**config.mk**
```make
export PLATFORM = ihp-sg13g2
export DESIGN_NAME = param_updown_counter
export DESIGN_NICKNAME = d
export VERILOG_FILES = /design/src/rtl/counter_pkg.sv /design/src/rtl/prescale_tick.sv /design/src/rtl/param_updown_counter.sv
export SDC_FILE = /design/constraint.sdc
export NUM_CORES = 1
export LEC_CHECK = 0
export BUFFER_PORTS_ARGS = -buffer_cell sg13g2_buf_2
export CORE_AREA = 35 35 98 101
export CTS_CLUSTER_SIZE = 7
export DETAILED_ROUTE_END_ITERATION = 12
export DIE_AREA = 0 0 133 136
export PLACE_DENSITY = 0.3
export SYNTH_ARGS = -nofsm -noshare
export SYNTH_HDL_FRONTEND = slang
export SYNTH_SLANG_ARGS = --single-unit
```
**constraint.sdc**
```tcl
create_clock -name clk -period 1.2 [get_ports clk]
set_clock_uncertainty 0.1 [all_clocks]
set_input_delay 0.06 -clock clk [delete_from_list [all_inputs] [get_ports clk]]
set_output_delay 0.06 -clock clk [all_outputs]
set_load 0.01 [all_outputs]
```
**src/rtl/counter_pkg.sv**
```systemverilog
// Shared constants and helpers for the parametrised up/down counter family.
package counter_pkg;

    localparam logic        CNT_UP   = 1'b1;
    localparam logic        CNT_DOWN = 1'b0;
    localparam int unsigned CNT_WRAP = 0;
    localparam int unsigned CNT_SAT  = 1;

    // Ceiling log2; sizes the prescaler phase counter.
    function automatic int unsigned clog2(input int unsigned n);
        int unsigned r;
        r = 0;
        for (int i = 0; i < 32; i++) begin
            if ((64'd1 << i) < 64'(n)) begin
                r = i + 1;
            end
        end
        return r;
    endfunction

endpackage

```
**src/rtl/prescale_tick.sv**
```systemverilog
// Clock prescaler: emits a one-cycle step every PRESCALE enabled cycles.
module prescale_tick
    import counter_pkg::*;
#(
    parameter int unsigned PRESCALE = 1
) (
    input  logic clk,
    input  logic reset,
    input  logic clear,
    input  logic en,
    output logic step
);

    if (PRESCALE <= 1) begin : g_direct
        logic unused_ok;
        assign unused_ok = ^{clk, reset, clear};
        assign step      = en;
    end else begin : g_phase
        localparam int unsigned   PW   = clog2(PRESCALE);
        localparam logic [PW-1:0] LAST = PW'(PRESCALE - 1);

        logic [PW-1:0] phase_q, phase_d;
        logic          at_last;

        assign at_last = (phase_q == LAST);
        assign step    = en && at_last;

        // en=0 freezes the phase rather than clearing it
        always_comb begin
            phase_d = phase_q;
            if (clear) begin
                phase_d = '0;
            end else if (en) begin
                phase_d = at_last ? '0 : phase_q + PW'(1);
            end
        end

        always_ff @(posedge clk or posedge reset) begin
            if (reset) begin
                phase_q <= '0;
            end else begin
                phase_q <= phase_d;
            end
        end
    end

endmodule

```
**src/rtl/param_updown_counter.sv**
```systemverilog
// Parametrised up/down modulo counter with prescaler, clear, load,
// wrap/saturate limit handling and a registered terminal-count strobe.
module param_updown_counter
    import counter_pkg::*;
#(
    parameter int unsigned     WIDTH    = 4,
    parameter longint unsigned MODULUS  = 16,
    parameter int unsigned     PRESCALE = 1,
    parameter int unsigned     SATURATE = CNT_WRAP
) (
    input  logic             clk,
    input  logic             reset,
    input  logic             clear,
    input  logic             load,
    input  logic [WIDTH-1:0] load_val,
    input  logic             en,
    input  logic             up,
    output logic [WIDTH-1:0] count,
    output logic             tc
);

    if (WIDTH < 1 || WIDTH > 32) begin : g_bad_width
        $error("param_updown_counter: WIDTH must be 1..32");
    end
    if (MODULUS < 2 || MODULUS > (64'd1 << WIDTH)) begin : g_bad_modulus
        $error("param_updown_counter: MODULUS must be 2..2**WIDTH");
    end
    if (PRESCALE < 1 || PRESCALE > 65536) begin : g_bad_prescale
        $error("param_updown_counter: PRESCALE must be 1..65536");
    end
    if (SATURATE > CNT_SAT) begin : g_bad_saturate
        $error("param_updown_counter: SATURATE must be 0 or 1");
    end

    // One extra bit so MODULUS == 2**WIDTH is representable
    localparam logic [WIDTH:0] MOD_C         = (WIDTH + 1)'(MODULUS);
    localparam logic [WIDTH:0] MAX_C         = (WIDTH + 1)'(MODULUS - 1);
    localparam bit             HOLD_AT_LIMIT = (SATURATE != CNT_WRAP);

    logic [WIDTH-1:0] count_q, count_d;
    logic             tc_q, tc_d;
    logic             step;
    logic             at_max, at_zero;
    logic [WIDTH-1:0] load_cnt;

    prescale_tick #(
        .PRESCALE (PRESCALE)
    ) u_prescale (
        .clk   (clk),
        .reset (reset),
        .clear (clear | load),
        .en    (en),
        .step  (step)
    );

    assign at_max   = ({1'b0, count_q} == MAX_C);
    assign at_zero  = (count_q == '0);
    assign load_cnt = ({1'b0, load_val} < MOD_C) ? load_val : MAX_C[WIDTH-1:0];

    always_comb begin
        count_d = count_q;
        tc_d    = 1'b0;
        if (clear) begin
            count_d = '0;
        end else if (load) begin
            count_d = load_cnt;
        end else if (step) begin
            case (up)
                CNT_UP: begin
                    if (at_max) begin
                        tc_d = 1'b1;
                        if (!HOLD_AT_LIMIT) count_d = '0;
                    end else begin
                        count_d = count_q + WIDTH'(1);
                    end
                end
                CNT_DOWN: begin
                    if (at_zero) begin
                        tc_d = 1'b1;
                        if (!HOLD_AT_LIMIT) count_d = MAX_C[WIDTH-1:0];
                    end else begin
                        count_d = count_q - WIDTH'(1);
                    end
                end
                default: ;
            endcase
        end
    end

    always_ff @(posedge clk or posedge reset) begin
        if (reset) begin
            count_q <= '0;
            tc_q    <= 1'b0;
        end else begin
            count_q <= count_d;
            tc_q    <= tc_d;
        end
    end

    assign count = count_q;
    assign tc    = tc_q;

endmodule

```
==> results by group, run 1 <==
Run status
  • Status: finished clean

Floorplanning
  • Core area: around 3800 um^2
  • Row count: 16
  • Die footprint: 18090 um^2
  • Top-Level Pins: 15
  • Starting Density: 14.22%
  • Die width: between 100 and 150 um
  • # Taps: 0
  • Die height: 136 um

GRT
  • Total global routing overflow: 0
  • First-pass GRT wire length: 2246 um
  • GRT Overall Usage: 1.223%
  • Largest net degree at the start of global routing: 8
  • Vias in the first global route: 328
  • Initial antenna violation count: 0

Worst setup path
  • Delay of the slowest critical-path stage: 370 ps
  • Critical Path RT: 1130 ps
  • WP data arrival: 1000 ps
  • Worst R2R Setup Slack: 120 ps
  • Critical path's slowest cell: dlygate4sd3_1
  • Startpoint Class: flop
  • Crit. End Element: flop
  • Crit path cell chain: xor2_1 > nand2_1 > a21oi_1 > dlygate4sd3_1
  • Critical-path maximum fanout: 7
  • Worst path bufs/invs: 1
  • Critical path class: flop to flop
  • Top delay family on crit path: buffers and inverters

Route
  • Metal2 wire length: 701 um
  • Detailed Route WL: 1499 um
  • Max layer used: Metal3
  • Avg WL per Cell: 27.76 um
  • Drt pass-1 iters: 2
  • Routed Antenna Nets: 0
  • Metal3 wire len: between 700 and 800 um
  • First DRT Iteration DRCs: 13
  • Routed wl Metal4: 0 um
  • Vias/cell: 5.093
  • DR vias: 275
  • DRC Markers: 0

Timing
  • Tcrit/Tclk final: 89.65%
  • Max Freq: 0.9296 GHz
  • Final hold vios: 0
  • Setup ws final: between 100 and 150 ps
  • Final min period: approximately 1100 ps
  • Count of final setup violators: 0
  • Slew headroom: 94.04%
  • Total negative slack: 0 ps
  • RSZ-0062 raised after global routing: no
  • Final Slew Violations: 0
  • Max-fanout violation count: 0
  • Worst-Margin Slew: 149.5 ps

Logic synthesis
  • Synthesized instance count: 33
  • Netlist Area Pre-Place: 540.7 um^2
  • Synth Net Count: 43
  • Seq cells post-synth: 5
  • Synth top area cells: dfrbpq_1, xor2_1, a21oi_1, o21ai_1, and4_1
  • Cell taking the most area after synthesis: dfrbpq_1
  • Seq/Total Area, Yosys: 45.30%
  • Yosys top cell area share: 45.30%
  • Ys Warns: 1
  • Avg Cell Area, Syn: 16.38 um^2
  • Count of cell types in the netlist: 13

Clock network
  • Reg clk slew, reported paths: 40 ps
  • H-tree depth: 1
  • Worst skew pair latency: 140 ps
  • CTS buffer count: 3
  • CTS tree: done
  • Clock Tree Root: buf_2
  • CTS sink count: 5
  • Clock buffer depth: 2
  • Setup Fix Bufs, Post-CTS: 0

Placement
  • Global placer's final weighted congestion: 0.4853
  • Place WS: 289.1 ps
  • Port bufs: 14
  • DP Wirelength: 1274 um

Power and ir drop
  • Peak VDD IR: 1.577 mV
  • PwrDens: 538.6 nW/um^2
  • P_leak: 191.6 nW

Cells and area
  • Antenna diode count: 0
  • Share of layout cells above drive strength 1: 35.19%
  • Area growth, synth to finish: 38.93%
  • Commonest non-fill, non-tap cells in the layout: buf_2, inv_1, a21oi_1, o21ai_1, dfrbpq_1
  • Final-stage net count: between 60 and 70
  • Commonest non-fill, non-tap cell in the layout: buf_2
  • FILL cells: 289

Min path
  • Worst Hold Class: input port to flop

Run
  • Number of max-cap violations: 0
==> synth_stat cells, drive strengths merged <==
library cell  number
a21oi              4
and3               2
and4               2
dfrbpq             5
inv                4
mux2               1
nand2              2
nor2               1
nor3               3
nor4               1
o21ai              4
xnor2              1
xor2               3
==> registers in the layout, indices dropped and copies added, names as in the netlist <==
signal and flops:
tc 1, count 4
==> layer usage <==
| layer | up-vias | GRT usage [%] |
|---|---|---|
| Metal5 | - | 0 |
| Metal4 | 0 | 0 |
| Metal2 | 113 | 2.383 |
| Metal3 | 0 | 2.482 |
| Metal1 | 162 | - |
==> power by group <==
group / total (W) / internal [W] / switching [W]
clock network: 0.0000929 / 0.0000515 / 0.0000413
registers: 0.000248 / 0.000239 / 0.00000927
logic: 0.0000637 / 0.0000352 / 0.0000284
==> logic make-up after synthesis <==
logic type / after synthesis / synth area share, %
and+or+nand+nor: 11 / 23.15
AOI/OAI and AO/OA: 8 / 13.42
DFF: 5 / 45.30
xor gates and xnor gates: 4 / 10.74
buffers and inverters: 4 / 4.027
muxes: 1 / 3.356
==> layout make-up <==
cell class,count,area [um^2],area share (%)
Multi-Input combinational cell,24,274.0,36.47
Sequential cell,5,246.8,32.85
Timing Repair Buffer,17,176.0,23.43
Clock buffer,3,27.22,3.623
Inverter,4,21.77,2.899
Clock inverter,1,5.443,0.7246
==> what timing repair did <==
item | CTS | global route
resized for setup | 0 | 1
hold buffers | 3 | 0
endpoints found under the setup margin | 0 | 1
endpoints found under the hold margin | 2 | 0
==> through the flow <==
stage | std cells | instance area, um^2 | util [%] | total power, W | hold WS (ps)
CTS | 54 | 749.3 | 19.70 | 0.0004103 | 3.908
detailed placement | 47 | 667.7 | 17.56 | 0.0003077 | 94.99
global placement | 47 | 667.7 | 17.56 | 0.0003089 | 93.19
finish | 54 | 751.2 | 19.75 | 0.0004046 | 9.801
floorplan | 33 | 540.7 | - | 0.0002781 | 12.72
global route | 54 | 751.2 | 19.75 | 0.0004253 | 12.06
==> final timing paths <==
kind                       depth (start not counted)                  from                   end
min in group asynchronous                          2                 reset  count[0]$_DFFE_PP0P_
min reg2reg                                        2  count[3]$_DFFE_PP0P_  count[3]$_DFFE_PP0P_
max reg2reg                                        4  count[0]$_DFFE_PP0P_  count[0]$_DFFE_PP0P_
max                                                4  count[0]$_DFFE_PP0P_  count[0]$_DFFE_PP0P_
max in group asynchronous                          2                 reset  count[2]$_DFFE_PP0P_
min                                                3           load_val[3]  count[3]$_DFFE_PP0P_
==> worst reg2reg max path: stages, from the launching register on <==
cell	delay [ps]
dfrbpq_2	230
xor2_1	120
nand2_1	70
a21oi_1	80
dlygate4sd3_1	370
No activity file was read; power rests on OpenSTA's default activity.
==> run 2, diff against run 1 <==
Settings changed: SYNTH_HIERARCHICAL from default to 1.
==> run 2 against run 1 <==
  * Sequential power is essentially flat
  * Die area unchanged
  * Total power is 0.53% higher
  * Sequential share of layout area grew 0.57 points
  * Combinational power decreased by 6.9%
  * Largest power group unchanged
==> results by group, run 2 <==
Power and ir drop
  • Cell Int Power: 0.0003228 W
  • P_leak: 190.7 nW
  • PwrDens: 554.9 nW/um^2
  • Logic pwr share: 14.6%
  • Net Sw Frac: between 20% and 30%
  • Peak VDD IR: 0.6279 mV
  • Clock share of power: 24.4%
  • Net switching power figure: 0.00008378 W
  • Reg power frac: 61.1%
  • Post-route total power: ~0.0004 W

Worst setup path
  • Critical-path maximum fanout: 7
  • Cells on worst reg2reg path: 4
  • Crit. End Element: flop
  • Critical path class: flop to flop
  • WP data arrival: 1050 ps
  • Startpoint Class: flop
  • Critical Path RT: between 1000 and 1500 ps

Timing
  • Tcrit/Tclk final: 93.28%
  • Total negative slack: 0 ps
  • Final min period: between 1000 and 1500 ps
  • Final hold vios: 0
  • RSZ-0062 raised after global routing: no
  • Max Freq: 0.8934 GHz
  • Max-fanout violation count: 0
  • Worst-Margin Slew: 153.5 ps
  • Final Slew Violations: 0
  • Hold_ws: 15.79 ps
  • Count of final setup violators: 0
  • Slew headroom: 93.88%
  • Setup ws final: 80.63 ps

Logic synthesis
  • Ys Warns: 4
  • Synthesized instance count: 33
  • Netlist Area Pre-Place: 547.9 um^2
  • Avg Cell Area, Syn: 16.60 um^2
  • Synth Net Count: 43

Cells and area
  • Commonest non-fill, non-tap cells in the layout: buf_2, dfrbpq_1, inv_1, o21ai_1
  • Antenna diode count: 0
  • Final-stage net count: 63
  • Share of layout cells above drive strength 1: approximately 37%
  • Number of flip-flops in the largest register: 4
  • FILL cells: between 200 and 300
  • Commonest non-fill, non-tap cell in the layout: buf_2
  • Area growth, synth to finish: 33.77%

Route
  • Vias/cell: 5.346
  • Routed Antenna Nets: 0
  • DR vias: 278
  • Drt pass-1 iters: 2
  • Detailed Route WL: 1544 um
  • First DRT Iteration DRCs: 1
  • Avg WL per Cell: 29.69 um
  • DRC Markers: 0

Floorplanning
  • Starting Density: 14.41%
  • # Taps: 0
  • Top-Level Pins: 15
  • Die height: 136 um
  • Row count: 16
  • Die width: 133 um
  • Core area: 3803 um^2
  • Die footprint: 18090 um^2

Run
  • Number of max-cap violations: 0

Min path
  • Hold Path Depth: 3
  • Worst Hold Class: input port to flop

Clock network
  • H-tree depth: 1
  • Reg clk slew, reported paths: ~40 ps
  • Clock Tree Root: buf_2
  • Worst skew pair latency: 150 ps
  • Clock buffer depth: 2
  • CTS buffer count: 3
  • CTS tree: done
  • CTS sink count: 5

GRT
  • GRT Overall Usage: 1.234%
  • Largest net degree at the start of global routing: 8
  • First-pass GRT wire length: 2167 um
  • Initial antenna violation count: 0
  • Vias in the first global route: 320
  • Total global routing overflow: 0

Placement
  • Port bufs: 14
  • DP Wirelength: 1307 um
  • Place WS: roughly 280 ps
  • Global placer's final weighted congestion: 0.4888

Run status
  • Status: finished clean
-- run 2: layout make-up --
cell class	instances	area (um^2)	share of cell area [%]
multi-input combinational	24	279.4	38.12
timing repair buffer	16	159.7	21.78
sequential	5	244.9	33.42
clock inverter	1	5.443	0.7426
clock buffer	3	27.22	3.713
inverter	3	16.33	2.228
-- run 2: worst paths after layout --
path | from | endpoint | slack, ps
min | load_val[1] | count[1]$_DFFE_PP0P_ | 20
min reg2reg | count[1]$_DFFE_PP0P_ | count[1]$_DFFE_PP0P_ | 290
max in group asynchronous | reset | count[2]$_DFFE_PP0P_ | 850
max | count[0]$_DFFE_PP0P_ | count[0]$_DFFE_PP0P_ | 80
max reg2reg | count[0]$_DFFE_PP0P_ | count[0]$_DFFE_PP0P_ | 80
min in group asynchronous | reset | count[1]$_DFFE_PP0P_ | 130
-- run 2: worst max-delay path: stages, from the launching register on --
cell and delay, ps:
dfrbpq_1 260, xor2_1 140, nand2_1 70, a21oi_1 70, dlygate4sd3_1 370
-- run 2: power by group through the flow --
stage               Sequential, W  Clock (W)  Combinational, W
floorplan                0.000251          0         0.0000280
global placement         0.000251          0         0.0000575
detailed placement       0.000251          0         0.0000566
CTS                      0.000249   0.000104         0.0000614
global route             0.000250   0.000115         0.0000664
finish                   0.000248  0.0000991         0.0000593
-- run 2: timing repair --
action | CTS | global route
gates resized for setup | 0 | 0
endpoints found under the hold margin | 1 | 0
setup buffers | 0 | 0
hold buffers | 2 | 0
-- run 2: stage by stage --
step,area (um^2),utilization (%),cells
global placement,667.7,17.56,46
detailed placement,667.7,17.56,46
finish,733.0,19.27,52
floorplan,547.9,-,33
CTS,733.0,19.27,52
global route,733.0,19.27,52
-- run 2: routing by layer --
| metal | part of all wire, % | routed length (um) | vias to the layer above | global-route usage [%] |
|---|---|---|---|---|
| Metal1 | - | - | 160 | - |
| Metal2 | 44 | 680 | 118 | 2.130 |
| Metal3 | 56 | 864 | 0 | 2.716 |
| Metal4 | 0 | 0 | 0 | 0 |
| Metal5 | 0 | 0 | - | 0 |
==> run 3, diff against run 2 <==
Clock period 1.2 ns to 1.1 ns, I/O delays scaled along.
==> run 3 against run 2 <==
  * Cell area rose by 2.2%
  * Total power increased by 9.2%
  * Sequential power is 9.3% higher
  * Global-route usage hardly changed
  * First-iteration DRC count rose to 6.0 times the previous value
  * Cell count is 1.9% higher
  * Count of clock-buffer cells in the layout unchanged
  * Via count increased by 0.36%
  * Critical path type is now input port to flop
  * Largest cell class unchanged
  * Highest routed layer unchanged
==> results by group, run 3 (synthesis results as in run 2) <==
Placement
  • Place WS: 173.5 ps
  • Global placer's final weighted congestion: 0.4892
  • Dpl cells: 46
  • Port bufs: 14
  • DP Wirelength: 1323 um

Cells and area
  • Number of flip-flops in the largest register: 4
  • Fin cells: 53
  • Antenna diode count: 0
  • Commonest non-fill, non-tap cell in the layout: buf_2
  • FILL cells: just under 300
  • Finished Core Util: 19.70%
  • Share of layout cells above drive strength 1: between 30% and 40%
  • Commonest non-fill, non-tap cells in the layout: buf_2, dfrbpq_1, inv_1, o21ai_1
  • Area growth, synth to finish: 36.75%
  • Final-stage net count: 64

Worst setup path
  • Critical-path maximum fanout: 1
  • Cells on worst reg2reg path: 4
  • Critical path class: input port to flop
  • Startpoint Class: input port
  • WP data arrival: ~950 ps
  • Crit. End Element: flop
  • Critical Path RT: 1020 ps

Timing
  • Count of final setup violators: 0
  • Max Freq: 0.9795 GHz
  • Tcrit/Tclk final: 92.81%
  • Final min period: just over 1000 ps
  • Setup ws final: 79.09 ps
  • Max-fanout violation count: 0
  • RSZ-0062 raised after global routing: no
  • Slew headroom: 93.56%
  • Final Slew Violations: 0
  • Worst-Margin Slew: 161.4 ps
  • Final hold vios: 0
  • Total negative slack: 0 ps

Power and ir drop
  • PwrDens: 592.7 nW/um^2
  • P_leak: 191.1 nW
  • Post-route total power: 0.0004442 W
  • Peak VDD IR: 0.9045 mV

Clock network
  • Worst skew pair latency: 140 ps
  • CTS sink count: 5
  • CTS tree: done
  • H-tree depth: 1
  • Clock Tree Root: buf_2
  • Setup Fix Bufs, Post-CTS: 0
  • CTS buffer count: 3
  • Resized cells post-CTS: 0
  • Hold Buf Count CTS: 3
  • Reg clk slew, reported paths: ~40 ps
  • Clock buffer depth: 2

Run status
  • Status: finished clean

Route
  • First DRT Iteration DRCs: 6
  • Drt pass-1 iters: 2
  • Vias/cell: 5.264
  • Detailed Route WL: roughly 1500 um
  • DR vias: 279
  • Routed Antenna Nets: 0
  • Avg WL per Cell: 29.15 um
  • DRC Markers: 0

Floorplanning
  • Core area: approximately 3800 um^2
  • # Taps: 0
  • Die height: 136 um
  • Starting Density: 14.41%
  • Top-Level Pins: 15
  • Die width: 133 um
  • Die footprint: about 18000 um^2
  • Row count: 16

Min path
  • Worst Hold Class: input port to flop
  • Hold Path Depth: 3

GRT
  • Initial antenna violation count: 0
  • Vias in the first global route: between 300 and 400
  • First-pass GRT wire length: 2116 um
  • GRT Overall Usage: 1.207%
  • Total global routing overflow: 0
  • Largest net degree at the start of global routing: 8

Run
  • Number of max-cap violations: 0
## run 3: changes by cell type in the layout (fill, tap and decap cells not counted)
cell / before / now
dlygate4sd3_1: 2 / 3
## run 3: report_power, final
part | total (W) | switching (W) | internal, W
registers | 0.000271 | 0.0000113 | 0.000260
logic | 0.0000662 | 0.0000292 | 0.0000369
clock network | 0.000107 | 0.0000503 | 0.0000563
## run 3: worst max-delay path: stages
cell and delay (ps):
dlygate4sd3_1 350, buf_2 70, nand2_1 40, dlygate4sd3_1 380, a21oi_1 60
## run 3: path summary, 6_finish.rpt
check	start	endpoint	slack, ps
hold / removal	load_val[3]	count[3]$_DFFE_PP0P_	8
setup reg to reg	count[0]$_DFFE_PP0P_	count[3]$_DFFE_PP0P_	150
setup / recovery	load_val[0]	count[0]$_DFFE_PP0P_	80
hold reg to reg	count[1]$_DFFE_PP0P_	count[1]$_DFFE_PP0P_	290
max in group asynchronous	reset	count[2]$_DFFE_PP0P_	740
min in group asynchronous	reset	count[1]$_DFFE_PP0P_	130
## run 3: layout make-up
| class | instances | area, um^2 | area share, % |
|---|---|---|---|
| clock inverters | 1 | 5.443 | 0.7264 |
| multi-input cells | 24 | 279.4 | 37.29 |
| clock buffers | 3 | 27.22 | 3.632 |
| flip-flops and latches | 5 | 244.9 | 32.69 |
| inverters | 3 | 16.33 | 2.179 |
| repair buffers | 17 | 176.0 | 23.49 |
## run 3: per-stage QoR
| stage | hold WS (ps) | instance area, um^2 |
|---|---|---|
| floorplan | 7.717 | 547.9 |
| global placement | 94.35 | 667.7 |
| detailed placement | 88.51 | 667.7 |
| CTS | 3.614 | 749.3 |
| global route | 7.473 | 749.3 |
| finish | 7.782 | 749.3 |
## run 3: layer usage
| metal | routed length, um | global-route usage (%) | up-vias |
|---|---|---|---|
| Metal1 | - | - | 162 |
| Metal2 | 682 | 2.003 | 117 |
| Metal3 | 863 | 2.716 | 0 |
| Metal4 | 0 | 0 | 0 |
| Metal5 | 0 | 0 | - |
